==> src/rtl/esas_sqrt_if.sv <==
// ---------------------------------------------------------------------------
// esas_sqrt_if
// Stream bundle for the ESAS square-root pipeline: an operand channel
// (valid/ready plus operand and compensation enable) and a result channel
// (valid/ready plus result and zero flag).
//
// Signals
//   in_valid    operand present (source -> pipe)
//   in_ready    pipe can accept an operand this cycle (pipe -> source)
//   in_data     unsigned operand, IN_W bits
//   in_comp_en  apply odd-exponent compensation to this operand
//   out_valid   result present (pipe -> consumer)
//   out_ready   consumer accepts the result this cycle (consumer -> pipe)
//   out_data    approximate square root, OUT_W bits
//   out_zero    operand was zero
//
// Modports
//   master  the testbench / surrounding logic driving operands and
//           consuming results
//   slave   the square-root pipeline itself
// ---------------------------------------------------------------------------
interface esas_sqrt_if #(
  parameter int IN_W  = 32,
  parameter int OUT_W = IN_W / 2
);

  logic             in_valid;
  logic             in_ready;
  logic [IN_W-1:0]  in_data;
  logic             in_comp_en;
  logic             out_valid;
  logic             out_ready;
  logic [OUT_W-1:0] out_data;
  logic             out_zero;

  modport master (
    output in_valid,
    output in_data,
    output in_comp_en,
    output out_ready,
    input  in_ready,
    input  out_valid,
    input  out_data,
    input  out_zero
  );

  modport slave (
    input  in_valid,
    input  in_data,
    input  in_comp_en,
    input  out_ready,
    output in_ready,
    output out_valid,
    output out_data,
    output out_zero
  );

endinterface

==> src/rtl/esas_sqrt_pipe.sv <==
// ---------------------------------------------------------------------------
// esas_sqrt_pipe
// Four-stage pipelined integer square-root approximator (ESAS method).
// Each accepted operand is normalised to a leading-one position k and an
// MW-bit fraction f, the fraction gets a log-linear correction, the
// exponent is halved and the mantissa re-biased to 1 + f'/2, odd exponents
// optionally get a sqrt(2) factor (1 + 1/4 + 1/8 + 1/32), and finally the
// mantissa is shifted back into integer position and saturated to OUT_W.
// One operand per clock, four cycles from accept to out_valid; a stalled
// consumer freezes the whole pipe.
//
// Parameters
//   IN_W   operand width, even, 4..64
//   OUT_W  result width (IN_W/2)
//   MW     mantissa fraction width
//   LN_K   correction subtracted from f when its MSB is set
//
// Ports
//   clk    rising-edge clock
//   rst_n  asynchronous active-low reset; clears every stage
//   bus    esas_sqrt_if slave: operand channel in, result channel out
// ---------------------------------------------------------------------------
module esas_sqrt_pipe #(
  parameter int            IN_W  = 32,
  parameter int            OUT_W = IN_W / 2,
  parameter int            MW    = 16,
  parameter logic [MW-1:0] LN_K  = 16'h2BF4
) (
  input  logic       clk,
  input  logic       rst_n,
  esas_sqrt_if.slave bus
);

  // Width of the leading-one index k (0..IN_W-1).
  localparam int KW = $clog2(IN_W);
  // Mantissa after optional compensation; the sqrt(2) factor stays below 2.
  localparam int CW = MW + 1;
  // Shifted result before saturation; the left shift never exceeds IN_W/2.
  localparam int RW = CW + IN_W / 2;
  // Shift-count arithmetic width, with headroom so IN_W=64 cannot wrap.
  localparam int SW = $clog2(RW) + 2;

  if ((IN_W % 2) != 0 || IN_W < 4 || IN_W > 64) begin : g_bad_in_w
    $error("esas_sqrt_pipe: IN_W must be even and in the range 4..64");
  end

  // -------------------------------------------------------------------------
  // Flow control: every stage moves together; the pipe only holds when a
  // result is sitting at the output and the consumer refuses it.
  // -------------------------------------------------------------------------
  logic adv;
  logic out_valid_q;

  assign adv          = !out_valid_q || bus.out_ready;
  assign bus.in_ready = adv;

  // -------------------------------------------------------------------------
  // Stage 1 combinational: leading-one detection and fraction extraction.
  // -------------------------------------------------------------------------
  logic [KW-1:0] msb_idx;
  logic [KW-1:0] norm_sh;
  logic [MW-1:0] frac_in;
  logic          zero_in;

  always_comb begin
    msb_idx = '0;
    for (int i = 0; i < IN_W; i++) begin
      if (bus.in_data[i]) begin
        msb_idx = KW'(i);
      end
    end
  end

  // Shift the leading one up to the top of an (IN_W+MW)-bit field padded
  // with zeros, then bring it down to bit MW so the MW bits just below it
  // land in the fraction; the cast drops the leading one itself.
  assign norm_sh = KW'(IN_W - 1) - msb_idx;
  assign frac_in = MW'(({bus.in_data, {MW{1'b0}}} << norm_sh) >> (IN_W - 1));
  assign zero_in = (bus.in_data == '0);

  logic          v1;
  logic          z1;
  logic          cmp1;
  logic [KW-1:0] k1;
  logic [MW-1:0] f1;

  // Stage 1 register: capture k, f and the zero flag; a zero operand
  // forces k and f to zero so later stages see a clean value.
  always_ff @(posedge clk or negedge rst_n) begin
    if (!rst_n) begin
      v1   <= 1'b0;
      z1   <= 1'b0;
      cmp1 <= 1'b0;
      k1   <= '0;
      f1   <= '0;
    end else if (adv) begin
      v1   <= bus.in_valid;
      z1   <= zero_in;
      cmp1 <= bus.in_comp_en;
      k1   <= zero_in ? '0 : msb_idx;
      f1   <= zero_in ? '0 : frac_in;
    end
  end

  // -------------------------------------------------------------------------
  // Stage 2: log-linear correction of the upper half of the fraction range.
  // -------------------------------------------------------------------------
  logic [MW-1:0] f_corr;

  assign f_corr = f1[MW-1] ? (f1 - LN_K) : f1;

  logic          v2;
  logic          z2;
  logic          cmp2;
  logic [KW-1:0] k2;
  logic [MW-1:0] f2;

  // Stage 2 register: corrected fraction travels with k and the flags.
  always_ff @(posedge clk or negedge rst_n) begin
    if (!rst_n) begin
      v2   <= 1'b0;
      z2   <= 1'b0;
      cmp2 <= 1'b0;
      k2   <= '0;
      f2   <= '0;
    end else if (adv) begin
      v2   <= v1;
      z2   <= z1;
      cmp2 <= cmp1;
      k2   <= k1;
      f2   <= f_corr;
    end
  end

  // -------------------------------------------------------------------------
  // Stage 3: halve the exponent and re-bias the mantissa to 1 + f'/2 in
  // Q1.(MW-1); the low exponent bit records whether sqrt(2) is missing.
  // -------------------------------------------------------------------------
  logic          v3;
  logic          z3;
  logic          cmp3;
  logic          odd3;
  logic [KW-1:0] e3;
  logic [MW-1:0] m3;

  // Stage 3 register: mantissa, halved exponent and odd flag.
  always_ff @(posedge clk or negedge rst_n) begin
    if (!rst_n) begin
      v3   <= 1'b0;
      z3   <= 1'b0;
      cmp3 <= 1'b0;
      odd3 <= 1'b0;
      e3   <= '0;
      m3   <= '0;
    end else if (adv) begin
      v3   <= v2;
      z3   <= z2;
      cmp3 <= cmp2;
      odd3 <= k2[0];
      e3   <= k2 >> 1;
      m3   <= MW'({1'b1, f2} >> 1);
    end
  end

  // -------------------------------------------------------------------------
  // Stage 4 combinational: sqrt(2) compensation, denormalise, saturate.
  // -------------------------------------------------------------------------
  logic [CW-1:0]    m_ext;
  logic [CW-1:0]    comp_val;
  logic [SW-1:0]    e_ext;
  logic [SW-1:0]    mw_top;
  logic [RW-1:0]    c_wide;
  logic [RW-1:0]    r_wide;
  logic             sat;
  logic [OUT_W-1:0] res;

  always_comb begin
    m_ext    = {1'b0, m3};
    comp_val = (odd3 && cmp3)
               ? (m_ext + (m_ext >> 2) + (m_ext >> 3) + (m_ext >> 5))
               : m_ext;
    e_ext    = SW'(e3);
    mw_top   = SW'(MW - 1);
    c_wide   = RW'(comp_val);
    // The mantissa carries MW-1 fractional bits, so an exponent of MW-1
    // means no shift; below that the fraction is truncated away, above it
    // the value is scaled up.
    if (e_ext <= mw_top) begin
      r_wide = c_wide >> (mw_top - e_ext);
    end else begin
      r_wide = c_wide << (e_ext - mw_top);
    end
    sat = |r_wide[RW-1:OUT_W];
    if (z3) begin
      res = '0;
    end else if (sat) begin
      res = '1;
    end else begin
      res = r_wide[OUT_W-1:0];
    end
  end

  logic [OUT_W-1:0] out_data_q;
  logic             out_zero_q;

  // Output register: only loads on advance, so a stalled result stays put.
  always_ff @(posedge clk or negedge rst_n) begin
    if (!rst_n) begin
      out_valid_q <= 1'b0;
      out_data_q  <= '0;
      out_zero_q  <= 1'b0;
    end else if (adv) begin
      out_valid_q <= v3;
      out_data_q  <= res;
      out_zero_q  <= z3;
    end
  end

  assign bus.out_valid = out_valid_q;
  assign bus.out_data  = out_data_q;
  assign bus.out_zero  = out_zero_q;

endmodule

==> src/flat_wrapper.sv <==
// flat-port wrapper written by rule: the top's interface ports become plain ports
module esas_sqrt_pipe_flat 
#(
  parameter int            IN_W  = 32,
  parameter int            OUT_W = IN_W / 2,
  parameter int            MW    = 16,
  parameter logic [MW-1:0] LN_K  = 16'h2BF4
)
  (clk, rst_n, bus_in_valid, bus_in_data, bus_in_comp_en, bus_out_ready, bus_in_ready, bus_out_valid, bus_out_data, bus_out_zero);
  esas_sqrt_if #(.IN_W(IN_W), .OUT_W(OUT_W)) bus_i ();
  input  logic clk;
  input  logic rst_n;
  input wire logic [$bits(bus_i.in_valid)-1:0] bus_in_valid;
  input wire logic [$bits(bus_i.in_data)-1:0] bus_in_data;
  input wire logic [$bits(bus_i.in_comp_en)-1:0] bus_in_comp_en;
  input wire logic [$bits(bus_i.out_ready)-1:0] bus_out_ready;
  output wire logic [$bits(bus_i.in_ready)-1:0] bus_in_ready;
  output wire logic [$bits(bus_i.out_valid)-1:0] bus_out_valid;
  output wire logic [$bits(bus_i.out_data)-1:0] bus_out_data;
  output wire logic [$bits(bus_i.out_zero)-1:0] bus_out_zero;
  assign bus_i.in_valid = bus_in_valid;
  assign bus_i.in_data = bus_in_data;
  assign bus_i.in_comp_en = bus_in_comp_en;
  assign bus_i.out_ready = bus_out_ready;
  assign bus_in_ready = bus_i.in_ready;
  assign bus_out_valid = bus_i.out_valid;
  assign bus_out_data = bus_i.out_data;
  assign bus_out_zero = bus_i.out_zero;
  esas_sqrt_pipe #(.IN_W(IN_W), .OUT_W(OUT_W), .MW(MW), .LN_K(LN_K)) u_core (.clk(clk), .rst_n(rst_n), .bus(bus_i));
endmodule
==> config.mk <==
export PLATFORM = asap7
export DESIGN_NAME = esas_sqrt_pipe_flat
export DESIGN_NICKNAME = d
export VERILOG_FILES = /design/src/rtl/esas_sqrt_if.sv /design/src/rtl/esas_sqrt_pipe.sv /design/src/flat_wrapper.sv
export SDC_FILE = /design/constraint.sdc
export NUM_CORES = 1
export LEC_CHECK = 0
export ABC_AREA = 1
export BUFFER_PORTS_ARGS = -buffer_cell BUFx2_ASAP7_75t_R
export CAP_MARGIN = 20
export CORE_ASPECT_RATIO = 1.5
export CORE_MARGIN = 1
export CORE_UTILIZATION = 35
export CORNER = TC
export DETAILED_ROUTE_END_ITERATION = 12
export GPL_ROUTABILITY_DRIVEN = 0
export PLACE_DENSITY = 0.52
export SETUP_SLACK_MARGIN = 5.0
export SLEW_MARGIN = 10
export SYNTH_ARGS = -nofsm -noshare
export SYNTH_HDL_FRONTEND = slang
export SYNTH_SLANG_ARGS = --single-unit
==> constraint.sdc <==
# times in ps, capacitances in fF
create_clock -name clk -period 980 [get_ports clk]
set_input_delay 49 -clock clk [delete_from_list [all_inputs] [get_ports clk]]
set_output_delay 49 -clock clk [all_outputs]
set_load 10 [all_outputs]
==> results of run 1 <==
-- sequential cells by signal, indices dropped and copies added, names as in the netlist --
| signal | count |
|---|---|
| u_core.f2 | 15 |
| u_core.bus.out_zero | 1 |
| u_core.odd3 | 1 |
| u_core.bus.out_valid | 1 |
| u_core.k1 | 5 |
| u_core.cmp3 | 1 |
| u_core.k2 | 5 |
| u_core.f1 | 15 |
| u_core.z1 | 1 |
| u_core.bus.out_data | 16 |
| u_core.e3 | 4 |
| u_core.v2 | 1 |
| u_core.v3 | 1 |
| u_core.cmp2 | 1 |
| u_core.z2 | 1 |
| u_core.v1 | 1 |
| u_core.cmp1 | 1 |
| u_core.z3 | 1 |
| u_core.m3 | 16 |
-- worst max-delay path by stage --
stage / to / depth (start not counted) / slack (ps)
2_1_floorplan: u_core.bus.out_data[0] / 30 / 163
3_3_place_gp: u_core.bus.out_data[0] / 30 / 116
3_5_place_dp: u_core.bus.out_data[0] / 30 / 106
4_1_cts: u_core.bus.out_data[0] / 30 / 107
5_1_grt: u_core.bus.out_data[0] / 30 / 61
6_report: u_core.bus.out_data[0] / 30 / 108
-- worst max-delay path: cells and delay by family (launching register included) --
| kind | cells | cell delay (ps) |
|---|---|---|
| buffers and inverters | 7 | 149 |
| xor gates and xnor gates | 1 | 32 |
| AOI/OAI and AO/OA | 6 | 138 |
| adders and majority gates | 7 | 274 |
| and+or+nand+nor | 9 | 183 |
| DFF | 1 | 74 |
-- cells by family (layout without fill, tap and decap cells) --
| group | Yosys count | count (layout) | share of synthesized area (%) |
|---|---|---|---|
| xor+xnor | 22 | 22 | 2.798 |
| buf+inv | 200 | 225 | 8.902 |
| compound gates | 386 | 386 | 33.38 |
| flops | 88 | 88 | 26.45 |
| simple gates | 313 | 313 | 23.80 |
| fa+ha+maj | 29 | 29 | 4.636 |
| other cells | 1 | 88 | 0.03468 |
-- per-stage QoR --
stage / worst slack (ps) / hold slack [ps]
floorplan: 162.9 / 27.84
global placement: 115.9 / 56.48
detailed placement: 106.0 / 56.45
CTS: 106.7 / 6.131
global route: 60.77 / 4.863
finish: 108.2 / 7.514
-- what timing repair did --
action                    CTS  global route
hold buffers                1             0
gates resized for setup     0             0
hold endpoints to repair   18             0
-- layout make-up --
| type | instances | area share, % |
|---|---|---|
| Tap cell | 170 | 3.594 |
| Tie cell | 88 | 2.791 |
| Multi-Input combinational cell | 750 | 59.08 |
| Clock buffer | 10 | 1.195 |
| Inverter | 147 | 4.746 |
| Timing Repair Buffer | 62 | 3.647 |
| Clock inverter | 6 | 0.7611 |
| Sequential cell | 88 | 24.19 |
-- per-layer routing --
metal  vias to the layer above  wire, um  track usage, %
M7                           -         0               0
M6                           0         0               0
M5                           0        42           1.577
M4                          25        90           1.516
M3                         167      1589           18.61
M2                        4779       870           13.99
M1                        3482         -               -
-- Yosys cell counts (2+ instances only) --
master | number | area [um^2]
AO21x1 | 118 | 10.32
INVx2 | 3 | 0.1750
NAND2x2 | 3 | 0.4374
FAx1 | 28 | 5.715
OAI21x1 | 102 | 11.90
BUFx12f | 2 | 0.5249
OAI22x1 | 13 | 1.895
BUFx3 | 7 | 0.6124
AO32x1 | 2 | 0.2333
OA211x2 | 5 | 0.5832
AND4x1 | 4 | 0.4082
BUFx2 | 37 | 2.697
AOI21x1 | 126 | 14.70
DFFASRHQNx1 | 88 | 33.36
NOR3x1 | 18 | 2.887
OR2x2 | 3 | 0.2624
INVx1 | 143 | 6.255
NOR2x1 | 121 | 10.59
BUFx4 | 2 | 0.2041
AND3x1 | 16 | 1.400
OA21x2 | 10 | 1.021
AND2x2 | 40 | 3.499
AO221x1 | 2 | 0.2916
NAND3x1 | 13 | 2.085
XOR2x2 | 19 | 3.047
OR3x1 | 13 | 1.137
XNOR2x2 | 3 | 0.4811
BUFx6f | 3 | 0.4374
AO22x1 | 3 | 0.3937
AOI22x1 | 4 | 0.5832
NAND2x1 | 79 | 6.911
NOR2x2 | 2 | 0.2916
-- power breakdown --
group | leakage, nW | switching [mW] | internal (mW)
registers | 15.6 | 0.0509 | 0.171
clock network | 3.00 | 0.0426 | 0.0363
logic | 67.0 | 0.537 | 0.404
total | 85.6 | 0.630 | 0.611
==> summary.md, run 1 <==
| Metric | Value |
|---|---|
| Run status | `finished clean` |
| Setup Skew | `3.890 ps` |
| Max Transition Viols Final | `0` |
| Layout overhead on the synthesized area | `9.364%` |
| Wire length reported by the detailed router | `2593 um` |
| Initial detailed-routing violation count | `170` |
| Cell area after placement | `134.8 um^2` |
| Floorplan die width | `17.50 um` |
| Most frequent cells in the layout | `INVx1, AOI21x1, NOR2x1` |
| Synth async-reset ratio | `100.0%` |
| Biggest cell delay along the critical path | `74 ps` |
| Wire length of the first global-routing pass | `4253 um` |
| Number of optimization iterations in the first detailed-route pass | `4` |
| Worst Hold Class | `input pin to async pin` |
| Clock tree root driver cell | `BUFx8` |
| Critical path start-end classification | `flop to flop` |
| Tot GR Track Use | `7.513%` |
| Cell leakage power | `85.59 nW` |
| I/O pin count | `56` |
| Vias per cell | `6.399` |
| Worst flop-to-flop path startpoint | `u_core.m3[5]` |
| Post-DP HPWL | `2142 um` |
| Flip-flop cell with the highest count after synthesis | `DFFASRHQNx1` |
| Critical-path maximum fanout | `5` |
| Relative slew margins | `18.86%` |
| Core Footprint | `354.4 um^2` |
| CTS Buf Count | `9` |
| Final worst-path cycle share | `88.96%` |
| Worst-margin pin slew | `259.6 ps` |
| Final setup violation count | `0` |
| Utilization of the core after routing | `38.91%` |
| CTS tree | `done` |
| Setup Fix Bufs, Post-CTS | `0` |
| Most common cell after layout, fill and taps aside | `INVx1` |
| Level count of the clock H-tree | `3` |
| Final net count | `1211` |
| Routed via count | `8453` |
| Final antenna-violating net count | `0` |
| Filler instances | `1879` |
| Total chip power | `1.242 mW` |
| Vertical die dimension | `25.25 um` |
| Cells after synthesis | `1039` |
| Kind of capture point of the worst setup path | `flop` |
| Crit path DAT | `911 ps` |
| Post-route cell area | `137.9 um^2` |
| Insertion delay of the later-clocked pin in the worst-skew pair | `57 ps` |
| Cell area after synthesis | `126.1 um^2` |
| Post-layout min period | `871.8 ps` |
| Synth Warn # | `1` |
| Worst reg-to-reg setup slack | `108 ps` |
| Data required time of the critical path | `1019 ps` |
| Endpoints failing hold | `0` |
| Area of all sequential standard cells | `33.36 um^2` |
| Number of library cell types mapped by synthesis | `39` |
| Average instance area after synthesis | `0.1214 um^2` |
| Vias in the first global route | `8360` |
| Clock transition at the register clock pins on the worst setup and hold paths after CTS | `19 ps` |
| Die area | `441.8 um^2` |
| Number of non-filler instances in the completed layout | `1321` |
| Pin count of the biggest net entering global routing | `81` |
| Synth Register Bits | `88` |
| Total placed cells including tap cells | `1303` |
| Critical path origin | `u_core.m3[5]` |
| Fraction of final layout cells sized beyond drive strength 1 | `14.68%` |
| Maximum ir drop on the vdd rail | `3272 uV` |
| Clock tree sinks | `88` |
| Pwr per Cell Area | `9002 nW/um^2` |
| CP max stage cell | `DFFASRHQNx1` |
| Max-cap violations | `0` |
| Achievable clock frequency | `1147 MHz` |
| Startpoint class of the critical path | `flop` |
| Terminus of the critical flop-to-flop path | `u_core.bus.out_data[0]` |
| Initial cell density of the core | `35.58%` |
| Setup repair after global routing missed its margin | `false` |
| Final antenna diode count | `0` |
| Area taken by multi-input logic gates | `81.49 um^2` |
| Number of port buffers | `55` |
| Clock buffer depth | `2` |
| Sequential fraction of the synthesis area | `26.45%` |
| DRC violations left | `0` |
| Depth of the most critical reg-to-reg path | `30` |
| Routed length per instance | `1.963 um` |
| Site Rows | `85` |
| Sum Neg Setup Slack | `0 ps` |
| Global route total overflow | `0` |
Note: power is estimated with default switching activity, not from simulation.
==> run 2: changes to the inputs <==
Clock period 980 ps to 1040 ps, I/O delays scaled along.
==> summary.md, run 2 (synthesized netlist as in run 1, its figures left out) <==
| Metric | Value |
|---|---|
| Setup Fix Bufs, Post-CTS | `0` |
| Data required time of the critical path | `1079 ps` |
| Biggest cell delay along the critical path | `74 ps` |
| Global routing usage on M3 | `18.67%` |
| Final antenna-violating net count | `0` |
| Vias per cell | `6.479` |
| Total placed cells including tap cells | `1303` |
| Fraction of final layout cells sized beyond drive strength 1 | `14.68%` |
| Wire length of the first global-routing pass | `4282 um` |
| Achievable clock frequency | `1150 MHz` |
| Setup repair after global routing missed its margin | `false` |
| Max Transition Viols Final | `0` |
| Startpoint class of the critical path | `flop` |
| Maximum ir drop on the vdd rail | `2810 uV` |
| Die area | `441.8 um^2` |
| Post_cts resized | `0` |
| Most common cell after layout, fill and taps aside | `INVx1` |
| Global route total overflow | `0` |
| Global routing M4 resource utilization | `1.427%` |
| I/O pin count | `56` |
| Final worst-path cycle share | `83.64%` |
| Cts-stage hold buffer count | `1` |
| Run status | `finished clean` |
| Wire length reported by the detailed router | `2615 um` |
| Final antenna diode count | `0` |
| DRC violations left | `0` |
| Sum Neg Setup Slack | `0 ps` |
| Post-layout min period | `869.9 ps` |
| Floorplan die width | `17.50 um` |
| Post-DP HPWL | `2147 um` |
| Site Rows | `85` |
| Cell leakage power | `85.77 nW` |
| Utilization of the core after routing | `38.89%` |
| CTS Buf Count | `9` |
| Tot GR Track Use | `7.545%` |
| Clock buffer depth | `2` |
| Cell area after placement | `134.8 um^2` |
| Clock tree root driver cell | `BUFx8` |
| Max-cap violations | `0` |
| Pin count of the biggest net entering global routing | `81` |
| Setup Skew | `4.285 ps` |
| Layout overhead on the synthesized area | `9.283%` |
| CP max stage cell | `DFFASRHQNx1` |
| Critical path start-end classification | `flop to flop` |
| Crit path DAT | `909 ps` |
| Routed via count | `8559` |
| Clock tree sinks | `88` |
| Number of port buffers | `55` |
| Final net count | `1211` |
| Initial cell density of the core | `35.58%` |
| Number of optimization iterations in the first detailed-route pass | `4` |
| Vias in the first global route | `8502` |
| Final setup violation count | `0` |
| Kind of capture point of the worst setup path | `flop` |
| Routed length per instance | `1.980 um` |
| Core Footprint | `354.4 um^2` |
| Worst Hold Class | `input pin to async pin` |
| Vertical die dimension | `25.25 um` |
| Highest-utilization routing layer at the global route stage | `M3` |
| Global-route track usage on M2 | `14.14%` |
| Insertion delay of the later-clocked pin in the worst-skew pair | `58 ps` |
| Critical-path maximum fanout | `5` |
| Endpoints failing hold | `0` |
| Number of non-filler instances in the completed layout | `1321` |
| Most frequent cells in the layout | `INVx1, AOI21x1, NOR2x1` |
| Pwr per Cell Area | `8512 nW/um^2` |
| Level count of the clock H-tree | `3` |
| Relative slew margins | `18.82%` |
| Filler instances | `1884` |
| Clock transition at the register clock pins on the worst setup and hold paths after CTS | `19 ps` |
| Initial detailed-routing violation count | `126` |
| CTS tree | `done` |
| Post-route cell area | `137.8 um^2` |
| Worst-margin pin slew | `259.8 ps` |
-- run 2: cell count changes in the layout (fill, tap and decap cells not counted) --
cell and delta:
INVx6 +1, BUFx2 -1, BUFx8 +1, CKINVDCx5p33 -1
-- run 2: report_power, final --
group	total, mW	switching [mW]	internal (mW)
Sequential	0.210	0.0487	0.161
Clock	0.0767	0.0402	0.0364
Combinational	0.886	0.506	0.381
Total	1.17	0.594	0.579
-- run 2: critical path: cells and delay by family, from the launching register on --
family          cells  cell delay, ps
simple gates        9             181
fa+ha+maj           7             274
flops               1              74
compound gates      6             137
xor+xnor            1              32
buf+inv             7             149
-- run 2: final timing paths --
| kind | from | slack [ps] | endpoint | cells past startpoint |
|---|---|---|---|---|
| min reg2reg | u_core.k2[0] | 56 | u_core.k2[0] | 1 |
| min | rst_n | 10 | u_core.f2[15] | 2 |
| min in group clk | bus_in_comp_en | 14 | u_core.cmp1 | 2 |
| max in group asynchronous | rst_n | 871 | u_core.bus.out_data[4] | 4 |
| max reg2reg | u_core.m3[5] | 170 | u_core.bus.out_data[0] | 30 |
| max | u_core.m3[5] | 170 | u_core.bus.out_data[0] | 30 |
-- run 2: layer usage --
layer	part of all wire, %	wire length (um)	up-vias
M1	-	-	3482
M2	33	860	4875
M3	62	1612	171
M4	3.6	95	31
M5	1.8	46	0
M6	0	0	0
M7	0	0	-
-- run 2: metrics by stage --
stage,power [mW],hold slack (ps),setup WS [ps]
3_5_place_dp,1.105,56.72,167.2
4_1_cts,1.183,8.064,166.4
5_1_grt,1.237,8.476,118.4
6_report,1.173,10.15,170.1
3_3_place_gp,1.101,56.47,176.0
2_1_floorplan,1.017,30.84,222.9
-- run 2: area by class of cell --
| type | instances | area, um^2 | area share [%] |
|---|---|---|---|
| tie cells | 88 | 3.849 | 2.793 |
| clock inverters | 6 | 0.8456 | 0.6136 |
| repair buffers | 62 | 5.030 | 3.650 |
| well taps | 170 | 4.957 | 3.597 |
| flip-flops and latches | 88 | 33.36 | 24.20 |
| clock buffers | 10 | 1.750 | 1.269 |
| inverters | 147 | 6.546 | 4.750 |
| multi-input cells | 750 | 81.49 | 59.12 |
==> run 3: changes to the inputs <==
Settings changed: ABC_AREA 1 to 0.
Clock period 1040 ps to 860 ps, I/O delays scaled along.
==> summary.md, run 3 <==
| Metric | Value |
|---|---|
| Layout overhead on the synthesized area | `9.444%` |
| Routed length per instance | `2.219 um` |
| Most frequent cells in the layout | `AO21x1, INVx1, DFFASRHQNx1, TIEHIx1, OA21x2` |
| Number of library cell types mapped by synthesis | `41` |
| Endpoints failing hold | `0` |
| Run status | `finished clean` |
| Vertical die dimension | `24.85 um` |
| Most common cell after layout, fill and taps aside | `AO21x1` |
| Dominant combinational cell family by area after synthesis | `compound AO/OA/AOI/OAI gates` |
| Data required time of the critical path | `913 ps` |
| Cell-by-cell listing of the critical path | `INVx1 -> FAx1 -> INVx1 -> FAx1 -> OR3x1 -> FAx1 -> FAx1 -> INVx1 -> FAx1 -> INVx1 -> FAx1 -> INVx1 -> FAx1 -> MAJx2 -> INVx1 -> AO221x1 -> OA211x2 -> OA31x2 -> OA211x2 -> OR3x1 -> AO32x1 -> OA21x2 -> OA21x2 -> AO221x1` |
| Tot GR Track Use | `7.936%` |
| Worst flop-to-flop path startpoint | `u_core.m3[3]` |
| Wire length of the first global-routing pass | `4381 um` |
| Compound-Gate Fraction of Synth Area | `35.62%` |
| Wire length reported by the detailed router | `2780 um` |
| Clock tree sinks | `88` |
| Clock buffer depth | `2` |
| Achievable clock frequency | `1219 MHz` |
| Post-DP HPWL | `2195 um` |
| Startpoint class of the critical path | `flop` |
| Final setup violation count | `0` |
| Setup Skew | `4.690 ps` |
| Proportion of netlist area held by the largest area contributor | `27.38%` |
| Crit path DAT | `873 ps` |
| Synth async-reset ratio | `100.0%` |
| Depth of the most critical reg-to-reg path | `24` |
| Level count of the clock H-tree | `3` |
| CP max stage cell | `DFFASRHQNx1` |
| Synth Register Bits | `88` |
| CTS tree | `done` |
| Cell area after synthesis | `121.8 um^2` |
| Cells on Worst Hold Path | `2` |
| Cts-stage hold buffer count | `1` |
| Final net count | `1145` |
| Clock tree root driver cell | `BUFx8` |
| Startpoint of the worst hold path | `bus_in_valid` |
| Clock transition at the register clock pins on the worst setup and hold paths after CTS | `21 ps` |
| Vias in the first global route | `8410` |
| Critical path start-end classification | `flop to flop` |
| Flip-flop cell with the highest count after synthesis | `DFFASRHQNx1` |
| Number of port buffers | `55` |
| Initial detailed-routing violation count | `328` |
| Top cells by area in the synthesized netlist | `DFFASRHQNx1, AO21x1, OA211x2, OA21x2, FAx1` |
| Terminus of the critical flop-to-flop path | `u_core.bus.out_data[10]` |
| Max-cap violations | `0` |
| DRC violations left | `0` |
| Pin count of the biggest net entering global routing | `58` |
| Synth Warn # | `1` |
| M4 Wirelength | `99 um` |
| Fraction of the mapped netlist area in adder cells | `5.554%` |
| Max Transition Viols Final | `0` |
| Worst-margin pin slew | `254.0 ps` |
| I/O pin count | `56` |
| Sequential fraction of the synthesis area | `27.38%` |
| Post_cts resized | `0` |
| Final antenna-violating net count | `0` |
| Total routed wire length on the M2 layer | `921 um` |
| Number of optimization iterations in the first detailed-route pass | `4` |
| Area fraction in and, or, nand and nor cells after synthesis | `19.89%` |
| Die area | `428.2 um^2` |
| Global route total overflow | `0` |
| Relative slew margins | `20.63%` |
| Floorplan die width | `17.23 um` |
| Biggest cell delay along the critical path | `72 ps` |
| CP most frequent cell | `FAx1` |
| Worst reg-to-reg setup slack | `40 ps` |
| Initial cell density of the core | `35.40%` |
| Routed via count | `8984` |
| Sum Neg Setup Slack | `0 ps` |
| Leading cell types by count after synthesis | `AO21x1, INVx1, DFFASRHQNx1` |
| Worst setup timing slack at the placement stage | `41.61 ps` |
| Average instance area after synthesis | `0.1235 um^2` |
| Vias per cell | `7.170` |
| Setup Fix Bufs, Post-CTS | `0` |
| Core Footprint | `344.1 um^2` |
| Fraction of final layout cells sized beyond drive strength 1 | `32.81%` |
| Final antenna diode count | `0` |
| Worst Hold Class | `input pin to flop` |
| Endpoint with the worst hold slack | `u_core.v1` |
| Critical-path maximum fanout | `5` |
| Fraction of synthesized cell area in xor and xnor cells | `3.435%` |
| Site Rows | `84` |
| M3 wire length | `1712 um` |
| Insertion delay of the later-clocked pin in the worst-skew pair | `58 ps` |
| Cells after synthesis | `986` |
| Setup WS post-layout | `39.75 ps` |
| CTS Buf Count | `9` |
| Post-layout min period | `820.3 ps` |
| Setup repair after global routing missed its margin | `false` |
| Most area-hungry cell type in the Yosys netlist | `DFFASRHQNx1` |
| Most used standard cell by instance count after synthesis | `AO21x1` |
| Kind of capture point of the worst setup path | `flop` |
| Final worst-path cycle share | `95.38%` |
[run 3: cell types whose count changed in the layout (fill, tap and decap cells not counted), moves of 36 or more]
cell     delta
OAI21x1    -78
NOR2x1     -73
OA21x2     +67
OA211x2    +63
INVx1      -36
AOI21x1    -94
[run 3: logic make-up after synthesis]
logic type / count (synthesis)
simple gates: 269
compound gates: 391
other cells: 1
fa+ha+maj: 36
flops: 88
buf+inv: 175
xor+xnor: 26
[run 3: layout make-up]
class	instances	area (um^2)
Multi-Input combinational cell	722	78.57
Clock buffer	9	1.575
Tap cell	168	4.899
Fill cell	1834	210.8
Clock inverter	7	1.443
Inverter	107	4.709
Tie cell	88	3.849
Sequential cell	88	33.36
Timing Repair Buffer	64	4.913
[run 3: layer usage]
metal  global-route usage, %  part of all wire, %  vias up
M1                         -                    -     3504
M2                     14.44                   33     5231
M3                     20.15                   62      219
M4                     1.295                  3.6       30
M5                     1.722                  1.7        0
M6                         0                    0        0
M7                         0                    0        -
[run 3: critical path: cells and delay by family (launching register included)]
family | cells | cell delay (ps)
DFF | 1 | 72
AOI/OAI and AO/OA | 8 | 268
and+or+nand+nor | 2 | 70
adders and majority gates | 8 | 284
buffers and inverters | 6 | 117
[run 3: worst max path at each step]
stage / slack, ps / to / start
global route: 10 / u_core.bus.out_data[10] / u_core.m3[3]
CTS: 36 / u_core.bus.out_data[10] / u_core.m3[3]
detailed placement: 42 / u_core.bus.out_data[10] / u_core.m3[4]
global placement: 47 / u_core.bus.out_data[10] / u_core.m3[4]
floorplan: 66 / u_core.bus.out_data[10] / u_core.m3[5]
finish: 40 / u_core.bus.out_data[10] / u_core.m3[3]
[run 3: metrics by stage]
| step | hold slack (ps) | util (%) | instance area [um^2] | cells |
|---|---|---|---|---|
| 4_1_cts | 0.09475 | 38.74 | 133.3 | 1253 |
| 3_3_place_gp | 54.28 | 37.78 | 130.0 | 1235 |
| 2_1_floorplan | 21.84 | - | 125.6 | 1073 |
| 5_1_grt | 0.01830 | 38.74 | 133.3 | 1253 |
| 6_report | 3.407 | 38.74 | 133.3 | 1253 |
| 3_5_place_dp | 56.11 | 37.84 | 130.2 | 1236 |
Power of run 3 is left out: the tool's default activity adds up to more than one toggle a clock period on the data nets, which glitch-free logic cannot reach.
